<file path="src/rtl/fewcore_pkg.sv">
// rtl/fewcore_pkg.sv - shared types and constants for the fewcore pipeline control
package fewcore_pkg;

  // Default architectural register index width (16 registers)
  localparam int HZ_REG_AW_DEF = 4;

  // Forwarding select value meaning "read the register file"
  localparam int FWD_REGFILE = 0;

  typedef enum logic [1:0] {
    HZ_RUN,
    HZ_STALL,
    HZ_FLUSH
  } hz_state_t;

endpackage

</file>
<file path="src/rtl/hazard_scoreboard.sv">
// rtl/hazard_scoreboard.sv - in-flight writer shift register with per-stage source match vectors
module hazard_scoreboard #(
  parameter int REG_AW   = 4,
  parameter int N_STAGES = 2
) (
  input  logic                clk,
  input  logic                reset,
  input  logic                ins_en,
  input  logic [REG_AW-1:0]   ins_rd,
  input  logic                ins_we,
  input  logic                ins_ld,
  input  logic [REG_AW-1:0]   rs1,
  input  logic [REG_AW-1:0]   rs2,
  output logic [N_STAGES-1:0] hit_rs1,
  output logic [N_STAGES-1:0] hit_rs2,
  output logic [N_STAGES-1:0] ld_vec
);

  // Bit/element k holds stage k+1 (element 0 = execute)
  logic [N_STAGES-1:0] v_q;
  logic [N_STAGES-1:0] we_q;
  logic [N_STAGES-1:0] ld_q;
  logic [REG_AW-1:0]   rd_q [N_STAGES];

  // Advance every entry one stage; a non-inserted slot enters as invalid
  always_ff @(posedge clk or posedge reset) begin
    if (reset) begin
      v_q  <= '0;
      we_q <= '0;
      ld_q <= '0;
      for (int k = 0; k < N_STAGES; k++) begin
        rd_q[k] <= '0;
      end
    end else begin
      v_q[0]  <= ins_en;
      we_q[0] <= ins_we;
      ld_q[0] <= ins_ld;
      rd_q[0] <= ins_rd;
      for (int k = 1; k < N_STAGES; k++) begin
        v_q[k]  <= v_q[k-1];
        we_q[k] <= we_q[k-1];
        ld_q[k] <= ld_q[k-1];
        rd_q[k] <= rd_q[k-1];
      end
    end
  end

  // Raw per-stage matches; zero-register masking is applied by the consumer
  always_comb begin
    hit_rs1 = '0;
    hit_rs2 = '0;
    for (int k = 0; k < N_STAGES; k++) begin
      hit_rs1[k] = v_q[k] & we_q[k] & (rd_q[k] == rs1);
      hit_rs2[k] = v_q[k] & we_q[k] & (rd_q[k] == rs2);
    end
  end

  assign ld_vec = ld_q & v_q;

endmodule

</file>
<file path="src/rtl/hazard_unit.sv">
// rtl/hazard_unit.sv - forwarding select, load-use stall and branch flush controller
module hazard_unit
  import fewcore_pkg::*;
#(
  parameter int REG_AW    = HZ_REG_AW_DEF,
  parameter int N_STAGES  = 2,
  parameter int LOAD_LAT  = 1,
  parameter int FLUSH_CYC = 1,
  parameter int ZERO_REG  = 1,
  localparam int SELW     = $clog2(N_STAGES + 1)
) (
  input  logic              clk,
  input  logic              reset,
  input  logic              dec_valid,
  input  logic [REG_AW-1:0] dec_rs1,
  input  logic [REG_AW-1:0] dec_rs2,
  input  logic [REG_AW-1:0] dec_rd,
  input  logic              dec_we,
  input  logic              dec_is_load,
  input  logic              branch_taken,
  output logic              stall,
  output logic              bubble,
  output logic              flush,
  output logic [SELW-1:0]   fwd_rs1,
  output logic [SELW-1:0]   fwd_rs2
);

  // The branch cycle itself kills one slot; the counter covers the rest
  localparam logic [1:0] FLUSH_RELOAD = 2'(FLUSH_CYC - 1);

  logic [N_STAGES-1:0] hit_rs1, hit_rs2, ld_vec;
  logic [N_STAGES-1:0] m_rs1, m_rs2, ld_win;
  logic                stall_req, ins_en;
  hz_state_t           state_q, state_d;
  logic [1:0]          cnt_q, cnt_d;

  hazard_scoreboard #(
    .REG_AW   (REG_AW),
    .N_STAGES (N_STAGES)
  ) u_scoreboard (
    .clk     (clk),
    .reset   (reset),
    .ins_en  (ins_en),
    .ins_rd  (dec_rd),
    .ins_we  (dec_we),
    .ins_ld  (dec_is_load),
    .rs1     (dec_rs1),
    .rs2     (dec_rs2),
    .hit_rs1 (hit_rs1),
    .hit_rs2 (hit_rs2),
    .ld_vec  (ld_vec)
  );

  // Mask hard-wired zero register and build the load-not-ready window
  always_comb begin
    m_rs1  = hit_rs1 & {N_STAGES{!((ZERO_REG != 0) && (dec_rs1 == '0))}};
    m_rs2  = hit_rs2 & {N_STAGES{!((ZERO_REG != 0) && (dec_rs2 == '0))}};
    ld_win = '0;
    for (int k = 0; k < N_STAGES; k++) begin
      ld_win[k] = (k < LOAD_LAT);
    end
    stall_req = dec_valid & (|((m_rs1 | m_rs2) & ld_vec & ld_win));
  end

  // Youngest matching stage wins: scan oldest to youngest, last hit sticks
  always_comb begin
    fwd_rs1 = SELW'(FWD_REGFILE);
    fwd_rs2 = SELW'(FWD_REGFILE);
    for (int k = N_STAGES - 1; k >= 0; k--) begin
      if (m_rs1[k]) fwd_rs1 = SELW'(k + 1);
      if (m_rs2[k]) fwd_rs2 = SELW'(k + 1);
    end
  end

  // Flush dominates stall; nothing enters the scoreboard while either is active
  always_comb begin
    flush  = !reset & (branch_taken | (state_q == HZ_FLUSH));
    stall  = stall_req & !flush;
    bubble = stall;
    ins_en = dec_valid & !stall & !flush;
  end

  // State and flush counter register
  always_ff @(posedge clk or posedge reset) begin
    if (reset) begin
      state_q <= HZ_RUN;
      cnt_q   <= 2'd0;
    end else begin
      state_q <= state_d;
      cnt_q   <= cnt_d;
    end
  end

  // Next state: branch_taken > flush in progress > load-use stall
  always_comb begin
    state_d = state_q;
    cnt_d   = cnt_q;
    if (branch_taken) begin
      if (FLUSH_RELOAD != 2'd0) begin
        state_d = HZ_FLUSH;
        cnt_d   = FLUSH_RELOAD;
      end else begin
        state_d = HZ_RUN;
        cnt_d   = 2'd0;
      end
    end else if (state_q == HZ_FLUSH) begin
      if (cnt_q <= 2'd1) begin
        state_d = HZ_RUN;
        cnt_d   = 2'd0;
      end else begin
        cnt_d   = cnt_q - 2'd1;
      end
    end else if (stall_req) begin
      state_d = HZ_STALL;
    end else begin
      state_d = HZ_RUN;
    end
  end

endmodule

</file>
<file path="config.mk">
export PLATFORM = asap7
export DESIGN_NAME = hazard_unit
export DESIGN_NICKNAME = d
export VERILOG_FILES = /design/src/rtl/fewcore_pkg.sv /design/src/rtl/hazard_scoreboard.sv /design/src/rtl/hazard_unit.sv
export SDC_FILE = /design/constraint.sdc
export NUM_CORES = 1
export LEC_CHECK = 0
export BUFFER_PORTS_ARGS = -buffer_cell BUFx4_ASAP7_75t_R
export CAP_MARGIN = 20
export CORE_MARGIN = 1.2
export CORE_UTILIZATION = 55
export CORNER = BC
export CTS_BUF_LIST = BUFx16f_ASAP7_75t_R
export DETAILED_ROUTE_END_ITERATION = 7
export MAX_ROUTING_LAYER = M5
export PLACE_DENSITY = 0.84
export SLEW_MARGIN = 0
export SYNTH_ARGS = -nofsm -noshare
export SYNTH_HDL_FRONTEND = slang
export SYNTH_HIERARCHICAL = 1
export SYNTH_MINIMUM_KEEP_SIZE = 0
export SYNTH_SLANG_ARGS = --single-unit
</file>
<file path="constraint.sdc">
# times in ps, capacitances in fF
create_clock -name clk -period 495 [get_ports clk]
set_clock_uncertainty 15 [all_clocks]
set_input_delay 49.5 -clock clk [delete_from_list [all_inputs] [get_ports clk]]
set_output_delay 49.5 -clock clk [all_outputs]
set_load 2 [all_outputs]
</file>
* Word level (Yosys, flattened, before mapping)
Index checks and enable logic that the tools add are counted.
Word-level totals: logic and storage cells 51, input bits 18, register bits 17
Operators by class: order comparisons 1, muxes and demuxes 11, bitwise operators 17, eq/ne operators 6, reduce and logical (&&, ||, !) cells 8, $add $sub $neg 1
Operator list (count):
- $mux 2 | 10
- $eq 4x4->1 | 4
- $and 1x1->1 | 13
- $logic_not 4->1 | 2
- $logic_not 1->1 | 5
- $and 2x2->2 | 2
- $ne 3x2->1 const B | 1
- $eq 2x2->1 const B | 1
- $le 2x1->1 const B | 1
- $or 1x1->1 | 2
- $reduce_bool 2->1 | 1
- $sub 2x1->2 const B | 1
- $mux 1 | 1

* Logic depth before layout (Yosys ltp)
Gate-level depths: netlist of the first run.
word-level depth 10, mapped depth 5, gate-level depth less buffers 4

* Hierarchy
Netlist of the first run, hierarchy kept.
By module, submodules not included:
- hazard_scoreboard | cells an instance 47, area each 9.842 µm², instances 1, sequential area each 5.307 µm²
- hazard_unit | cells an instance 16, area each 1.473 µm², instances 1, sequential area each 0.000 µm²

* Worst setup path before layout of the first run
Ideal clock, no wire load.
path type reg-to-output, start register u_scoreboard/rd_q[4] (netlist name), end output stall, data arrival time 158.6 ps, required time 430.5 ps, slack 271.9 ps, stages on the path, launching flop included 6, cells stage by stage DFFASRHQNx1 -> XOR2x2 -> AND5x2 -> AND2x4 -> OA211x2 -> BUFx2
On the way: longest elaborated chain between the ends 7
RTL lines:
- from (decl) | RTL line hazard_scoreboard.sv:23 | logic [REG_AW-1:0] rd_q [N_STAGES];
- from (signal, indexed assignment) | RTL line hazard_scoreboard.sv:43 | rd_q[k] <= rd_q[k-1];
- $eq 4x4->1 | RTL line hazard_scoreboard.sv:54 | hit_rs2[k] = v_q[k] & we_q[k] & (rd_q[k] == rs2);
- $and 1x1->1 | RTL line hazard_scoreboard.sv:54
- via hit_rs2[0] | RTL line hazard_unit.sv:31 | logic [N_STAGES-1:0] hit_rs1, hit_rs2, ld_vec;
- $and 2x2->2 | RTL line hazard_unit.sv:57 | m_rs2 = hit_rs2 & {N_STAGES{!((ZERO_REG != 0) && (dec_rs2 == '0))}};
- $or 1x1->1 | RTL line hazard_unit.sv:62 | stall_req = dec_valid & (|((m_rs1 | m_rs2) & ld_vec & ld_win));
- $and 1x1->1 (2 in a row) | RTL line hazard_unit.sv:62
- $and 1x1->1 | RTL line hazard_unit.sv:78 | stall = stall_req & !flush;
- to (decl) | RTL line hazard_unit.sv:21 | output logic stall,
The timed path passes the listed nets, and every way through them passes these cells.

* Final worst setup path of the first run
start register u_scoreboard/rd_q[4] (netlist name), end output bubble
On the way: longest elaborated chain between the ends 7
RTL lines:
- $eq 4x4->1 | RTL line hazard_scoreboard.sv:54
- $and 1x1->1 | RTL line hazard_scoreboard.sv:54
- via hit_rs2[0] | RTL line hazard_unit.sv:31
- $and 2x2->2 | RTL line hazard_unit.sv:57
- $or 1x1->1 | RTL line hazard_unit.sv:62
- $and 1x1->1 (2 in a row) | RTL line hazard_unit.sv:62
- $and 1x1->1 | RTL line hazard_unit.sv:78
- to (decl) | RTL line hazard_unit.sv:22 | output logic bubble,
The timed path passes the listed nets, and every way through them passes these cells.

==> results of run 1 <==
cell type report:
class | instances | area (µm²) | share of cell area (%)
repair buffers | 24 | 2.45 | 15.7
inverters | 11 | 0.481 | 3.09
flip-flops and latches | 13 | 4.93 | 31.6
tie cells | 13 | 0.569 | 3.65
well taps | 30 | 0.875 | 5.61
multi-input cells | 34 | 5.28 | 33.9
clock buffers | 3 | 0.962 | 6.17
clock inverters | 1 | 0.0437 | 0.281
worst paths after layout:
check                                       endpoint  slack [ps]  depth (start not counted)                 start
min in group asynchronous        u_scoreboard/v_q[1]          31                          2                 reset
worst min-delay path            u_scoreboard/ld_q[0]          12                          1           dec_is_load
worst max register to register   u_scoreboard/v_q[0]         333                          4  u_scoreboard/rd_q[5]
worst min register to register  u_scoreboard/we_q[1]          23                          1  u_scoreboard/we_q[0]
worst max-delay path                          bubble         238                          5  u_scoreboard/rd_q[4]
max in group asynchronous       u_scoreboard/rd_q[6]         419                          2                 reset
flip-flops by register name, summed over array words and instances, names as in the netlist:
register	flops
u_scoreboard/v_q	2
u_scoreboard/ld_q	1
u_scoreboard/we_q	2
u_scoreboard/rd_q	8
per-stage QoR:
| step | instance area [µm²] | instances |
|---|---|---|
| floorplan | 11.3 | 72 |
| global placement | 14.6 | 125 |
| detailed placement | 14.6 | 125 |
| CTS | 15.6 | 129 |
| global route | 15.6 | 129 |
| finish | 15.6 | 129 |
routing by layer:
layer  vias to the layer above  wire (µm)  global-route usage, %
M4                          13         26                   3.24
M7                           -          0                      -
M1                         248          -                      -
M3                          57        112                   14.4
M2                         386         78                   13.7
M6                           0          0                      -
M5                           0         12                   2.94
report_power, final:
| group | total (W) | leakage (nW) | internal, W | switching, W |
|---|---|---|---|---|
| combinational | 0.0000206 | 6.37 | 0.0000123 | 0.00000829 |
| clock | 0.0000729 | 0.995 | 0.0000556 | 0.0000173 |
| sequential | 0.0000356 | 1.54 | 0.0000334 | 0.00000218 |
| total | 0.000129 | 8.90 | 0.000101 | 0.0000278 |
cells in the final DEF, fill, tap and decap left out, drive strengths merged, types with 2 or more instances in the layout:
| cell type | count |
|---|---|
| BUF | 27 |
| XOR2 | 16 |
| OR4 | 2 |
| OA21 | 2 |
| INV | 12 |
| AND2 | 2 |
| AND3 | 2 |
| AND5 | 4 |
| TIEHI | 13 |
| NOR2 | 4 |
| DFFASRHQN | 13 |
worst max-delay path: cells and delay by family (launching register included):
kind                      cells  cell delay (ps)
and+or+nand+nor               2               48
buffers and inverters         1               19
xor gates and xnor gates      1               29
AOI/OAI and AO/OA             1               19
DFF                           1               49
==> results.md, run 1 <==
* H-tree Lvls at 1
* Crit path max fanout at 3
* First-pass GRT wire length at approximately 380 µm
* Min-Delay Path Class: input port to register
* FP Rows at 15
* CTS sink count at 13
* Routed wire per std cell at approximately 1.8 µm
* I/O pin total at 25
* CP Data Arrival Time at a little under 200 ps
* Worst Slack Setup Final at 238 ps
* CTS buffer count at 3
* TritonCTS clock tree: built
* Pwr Density at roughly 8300 nW/µm²
* CORE AREA at approximately 18 µm²
* Static leakage at approximately 8.9 nW
* Final Hold Vio Count at 0
* Share of cells above drive strength 1 at 48.5%
* Tmin final at ~260 ps
* Slowest cell delay on critical path at approximately 49 ps
* # DRC at 0
* Worst VDD drop at about 3.3 mV
* Final #Nets at 118
* Drt total wl at roughly 230 µm
* Die Wd at 6.83 µm
* Synthesized cell area at between 10 and 15 µm²
* Crit path required time at 431 ps
* Max_cap viols at 0
* Overall power at between 0.0001 and 0.00015 W
* Post-CTS Setup Inserts at 0
* Final HPWL DP at approximately 160 µm
* Antenna-violating nets left at 0
* Period Utilization, post-route at about 52%
* Vias at 704
* Drt pass-1 iters at 2
* Critical path class: register to output pin
* Setup_tns at 0 ps
* Initial core utilization at approximately three fifths
* Achievable Freq at around 3900 MHz
* RePlAce Congestion at 0.473
* Slew @ Worst Pin at around 77 ps
* Resized Gates After CTS at 0
* Filler Cell Count at just under 70
* Setup violators final at 0
* CP Cell Sequence: XOR2x2 > AND5x2 > AND2x4 > OA211x2 > BUFx4
* Warnings from Yosys at 33
* Place WS at 253 ps
* Clock tree buffer depth at 2
* Root Buffer: BUFx16f
* Slew HR at between 70% and 80%
* Area Overhead vs Synth at 44.3%
* Clock Pin Slew Worst Setup and Hold Paths at roughly 6.6 ps
* Port Buffers at 24
* CP Launch Type: register
* Vias/cell at around 5.5
* Global Route Usage Sum at under 10%
* Skew-Pair Late Insertion Delay at 27 ps
* Largest net degree at the start of global routing at 14
* Vias in the first global route at roughly 710
* Die area at 46.7 µm²
* Worst path slowest cell: DFFASRHQNx1
* Synthesized area per cell at 0.180 µm²
* Die height at roughly 6.8 µm
* Min Hold Slack at between 10 and 15 ps
* Max-slew violation count at 0
* Syn Inst Count at 60
* Final core utilization at between 80% and 90%
* Initial drt markers at 19
* RSZ-0062 raised after global routing: no
* N_diodes at 0
* Grt ovf at 0
* Status: complete, no violations
* Post-CTS Hold Fix Bufs at 0
* Setup crit end kind: output pin
No activity file was read; power rests on OpenSTA's default activity.
==> run 2, diff against run 1 <==
CORE_UTILIZATION = 51   (was 55)
PLACE_DENSITY = 0.79   (was 0.84)
clock period = 240 ps   (was 495 ps; I/O delays follow)
==> run 2 against run 1 <==
Sequential power up 110%. Clock power rose by 110%. Global-route usage decreased by 2.3 points. Cell count increased by 11%. Critical path type unchanged. Highest routed layer unchanged.
==> results.md, run 2 (synthesized netlist as in run 1, its figures left out) <==
* First-pass GRT wire length at approximately 310 µm
* Vias in the first global route at 719
* Initial drt markers at 1
* Critical path class: register to output pin
* Setup crit end kind: output pin
* Setup crit end: stall
* Leading cell type in the layout, fill and taps excluded: BUFx4
* Final Hold Vio Count at 0
* Slowest cell delay on critical path at around 52 ps
* Worst Setup SP: u_scoreboard/rd_q[5]
* Skew-Pair Late Insertion Delay at ~27 ps
* Max FFs per register at 8
* Vias/cell at 4.76
* Die area at 49.0 µm²
* Setup_tns at 0 ps
* Most frequent cells in the layout: BUFx4, DFFASRHQNx1, TIEHIx1
* CP Launch Type: register
* Routed wire per std cell at roughly 1.3 µm
* Critical R2R Capture: u_scoreboard/v_q[0]
* N_diodes at 0
* Buf/Inv on CP at 1
* # DRC at 0
* Placed cell count at 127
* Delay-heaviest family, CP: flip-flops
* Worst VDD drop at between 6 and 7 mV
* FP Rows at 16
* Pwr Density at 16400 nW/µm²
* Area Overhead vs Synth at 53.0%
* Crit path required time at about 200 ps
* RSZ-0062 raised after global routing: no
* Vias at 680
* Clock tree buffer depth at 2
* CTS sink count at 13
* Drt pass-1 iters at 2
* Final HPWL DP at roughly 150 µm
* Resized Gates After CTS at 0
* Setup violators final at 0
* Root Buffer: BUFx16f
* Tmin final at about 230 ps
* Finished Layout Cells at around 140
* Largest registers: u_scoreboard/rd_q (8), u_scoreboard/v_q (2), u_scoreboard/we_q (2)
* Achievable Freq at 4350 MHz
* Crit path max fanout at 3
* CP Data Arrival Time at between 150 and 200 ps
* CORE AREA at around 20 µm²
* Clock Pin Slew Worst Setup and Hold Paths at 7 ps
* Share of cells above drive strength 1 at 55.0%
* Worst Reg2Reg Path Length in Cells at 4
* Grt ovf at 0
* Worst path slowest cell: DFFASRHQNx1
* TritonCTS clock tree: built
* I/O pin total at 25
* Initial core utilization at a little under three fifths
* Max-slew violation count at 0
* Final #Nets at between 100 and 150
* R2R Path Start: u_scoreboard/rd_q[5]
* Reg2reg setup slack at about 77 ps
* RePlAce Congestion at roughly 0.46
* Largest net degree at the start of global routing at 14
* Slew HR at around three quarters
* Status: complete, no violations
* Slew @ Worst Pin at roughly 78 ps
* Port Buffers at 24
* Period Utilization, post-route at between 90% and 100%
* Drt total wl at between 150 and 200 µm
* CTS buffer count at 3
* Antenna-violating nets left at 0
* Static leakage at between 9 and 10 nW
* Global Route Usage Sum at under 10%
* Die height at about 7 µm
* Filler Cell Count at between 70 and 80
* H-tree Lvls at 1
* Max_cap viols at 0
* Die Wd at about 7.0 µm
* Stages on worst setup path at 5
* CP Cell Sequence: XOR2x1 > AND5x2 > AND2x4 > OA211x2 > BUFx4
* Largest Register: u_scoreboard/rd_q
* Min-Delay Path Class: input port to asynchronous set/reset pin
run 2: changes by cell type in the layout (fill, tap and decap cells not counted), sizes merged:
cell | before | now
BUF | 27 | 39
run 2: report_power, final:
| group | internal, W | total [W] | switching (W) |
|---|---|---|---|
| combinational | 0.0000285 | 0.0000459 | 0.0000174 |
| sequential | 0.0000690 | 0.0000732 | 0.00000423 |
| clock | 0.000115 | 0.000152 | 0.0000369 |
| total | 0.000213 | 0.000271 | 0.0000585 |
run 2: cell type report:
class,instances,area (µm²),area share [%]
clock buffer,3,0.962,5.82
sequential,13,4.93,29.8
tie,13,0.569,3.44
multi-input combinational,34,5.28,31.9
clock inverter,1,0.0583,0.353
timing repair buffer,36,3.32,20.1
inverter,11,0.481,2.91
tap,32,0.933,5.64
run 2: worst register-to-register path: stages (launching register included):
cell         delay [ps]
DFFASRHQNx1          52
XOR2x1               26
AND5x2               27
AOI22x1              12
OA21x2               17
run 2: per-stage QoR:
step / area, µm² / total power [W] / setup WS, ps / util [%] / hold slack [ps]
final: 16.5 / 0.000271 / 10.2 / 84.4 / 5.17
after global routing: 16.5 / 0.000277 / 5.96 / 84.4 / 6.92
after CTS: 16.5 / 0.000272 / 9.26 / 84.4 / 5.31
after detailed placement: 14.6 / 0.000116 / 39.3 / 74.7 / 15.3
after global placement: 14.6 / 0.000115 / 41.6 / 74.7 / 15.2
after floorplan: 11.3 / 0.0000997 / 42.4 / - / -0.972
run 2: worst min path at each step:
stage / slack (ps) / to / start
global route: 7 / u_scoreboard/we_q[1] / reset
floorplan: -1 / u_scoreboard/ld_q[0] / dec_is_load
detailed placement: 15 / u_scoreboard/ld_q[0] / dec_is_load
finish: 5 / u_scoreboard/v_q[1] / reset
CTS: 5 / u_scoreboard/v_q[1] / reset
global placement: 15 / u_scoreboard/ld_q[0] / dec_is_load
run 2: metal layers:
metal / track usage, % / routed length, µm / vias to the layer above
M1: - / - / 273
M2: 10.2 / 72 / 359
M3: 10.2 / 90 / 34
M4: 1.85 / 12 / 14
M5: 3.71 / 14 / 0
M6: - / 0 / 0
M7: - / 0 / -
run 2: what timing repair did:
| item | in CTS | in global routing |
|---|---|---|
| hold buffers | 12 | 0 |
| endpoints found under the hold margin | 6 | 0 |
| setup buffers | 0 | 0 |
==> run 3, diff against run 2 <==
==> constraint.sdc (replaced) <==
# times in ps, capacitances in fF
create_clock -name clk -period 240 [get_ports clk]
set_clock_uncertainty 15 [all_clocks]
set_input_delay 12 -clock clk [delete_from_list [all_inputs] [get_ports clk]]
set_output_delay 12 -clock clk [all_outputs]
set_load 2 [all_outputs]
==> run 3 against run 2 <==
Die area unchanged. Critical path depth did not move. Non-clock buffer count is 8 higher. Combinational power grew 7.0%. Worst hold slack worse by 0.54 ps.
==> results.md, run 3 (synthesized netlist as in run 1, its figures left out) <==
* Worst VDD drop at around 5.7 mV
* Multi-input logic area at 5.28 µm²
* Min-Delay Path Class: input port to asynchronous set/reset pin
* Initial drt markers at 14
* Critical R2R Capture: u_scoreboard/v_q[0]
* Max-slew violation count at 0
* Max_cap viols at 0
* Status: complete, no violations
* Pwr Density at 16200 nW/µm²
* Setup_tns at 0 ps
* Tmin final at 218 ps
* Max FFs per register at 8
* TritonCTS clock tree: built
* Port Buffers at 24
* CP Data Arrival Time at ~190 ps
* Vias in the first global route at between 700 and 800
* Period Utilization, post-route at between 90% and 100%
* Vias at between 700 and 800
* RSZ-0062 raised after global routing: no
* Filler Cell Count at 65
* Drt pass-1 iters at 2
* Leading cell type in the layout, fill and taps excluded: BUFx4
* Critical path class: register to output pin
* Antenna-violating nets left at 0
* Overall power at roughly 0.00028 W
* Setup violators final at 0
* Clock Pin Slew Worst Setup and Hold Paths at roughly 6.8 ps
* Drt total wl at about 220 µm
* Root Buffer: BUFx16f
* Worst Reg2Reg Path Length in Cells at 4
* Routed wire per std cell at 1.43 µm
* FP Rows at 16
* # DRC at 0
* Largest Register: u_scoreboard/rd_q
* Initial core utilization at between 50% and 60%
* Final HPWL DP at about 150 µm
* N_diodes at 0
* Area Overhead vs Synth at 58.4%
* CTS sink count at 13
* RePlAce Congestion at between 0.4 and 0.5
* Grt ovf at 0
* H-tree Lvls at 1
* Die area at a little under 50 µm²
* First-pass GRT wire length at 365 µm
* Setup crit end kind: output pin
* CORE AREA at 19.6 µm²
* FF/Latch Area at just under 5 µm²
* Reg2reg setup slack at 78 ps
* Skew-Pair Late Insertion Delay at around 28 ps
* Die Wd at approximately 7.0 µm
* CP Launch Type: register
* Die height at around 7 µm
* Largest registers: u_scoreboard/rd_q (8), u_scoreboard/v_q (2), u_scoreboard/we_q (2)
* Crit path required time at roughly 210 ps
* Slew HR at approximately three quarters
* Final #Nets at approximately 140
* Final Hold Vio Count at 0
* R2R Path Start: u_scoreboard/rd_q[5]
* Setup crit end: stall
* Global Route Usage Sum at under 10%
* I/O pin total at 25
* Share of cells above drive strength 1 at between 50% and 60%
* Vias/cell at 4.78
* CTS buffer count at 3
* Worst Setup SP: u_scoreboard/rd_q[4]
* Static leakage at around 9.8 nW
* Achievable Freq at ~4600 MHz
* Clock tree buffer depth at 2
* Slew @ Worst Pin at ~77 ps
* Largest net degree at the start of global routing at 14
* Crit path max fanout at 3
* Most frequent cells in the layout: BUFx4, BUFx2, DFFASRHQNx1, TIEHIx1, XOR2x2
-- run 3: metrics by stage --
stage	cell area, µm²	util, %	hold WS (ps)	instances	setup slack (ps)
floorplan	11.3	-	-13.0	72	54.4
global placement	14.6	74.7	3.25	127	53.6
detailed placement	14.6	74.7	3.30	127	51.3
CTS	17.1	87.4	5.02	151	21.9
global route	17.1	87.4	6.31	151	16.0
finish	17.1	87.4	4.64	151	21.9
-- run 3: layer usage --
metal	routed length (µm)	global-route usage, %
M4	14	2.27
M6	0	-
M5	14	3.88
M3	103	11.8
M7	0	-
M2	82	12.8
-- run 3: power breakdown --
group / leakage (nW) / switching [W] / internal (W)
combinational: 7.24 / 0.0000184 / 0.0000307
sequential: 1.54 / 0.00000429 / 0.0000689
clock: 1.01 / 0.0000391 / 0.000115
-- run 3: final cells by class --
cell class                      count  area share (%)
Inverter                           11            2.81
Clock inverter                      1           0.341
Timing Repair Buffer               44            22.8
Multi-Input combinational cell     34            30.8
Tie cell                           13            3.32
Tap cell                           32            5.45
Clock buffer                        3            5.62
Sequential cell                    13            28.8
-- run 3: worst max-delay path: stages, from the launching register on --
cell,delay [ps]
DFFASRHQNx1,49
XOR2x2,29
AND5x2,32
AND2x4,15
OA211x2,19
BUFx4,19
-- run 3: worst min-delay path by stage --
stage                           endpoint  cells after the start        start  slack [ps]
global route         u_scoreboard/v_q[1]                      3        reset           6
floorplan           u_scoreboard/ld_q[0]                      0  dec_is_load         -13
finish              u_scoreboard/rd_q[3]                      3        reset           5
global placement    u_scoreboard/ld_q[0]                      1  dec_is_load           3
detailed placement  u_scoreboard/ld_q[0]                      1  dec_is_load           3
CTS                  u_scoreboard/v_q[1]                      3        reset           5
-- run 3: what timing repair did --
item	CTS	global route
endpoints found under the hold margin	20	0
setup buffers	0	0
hold buffers	20	0
gates resized for setup	0	0
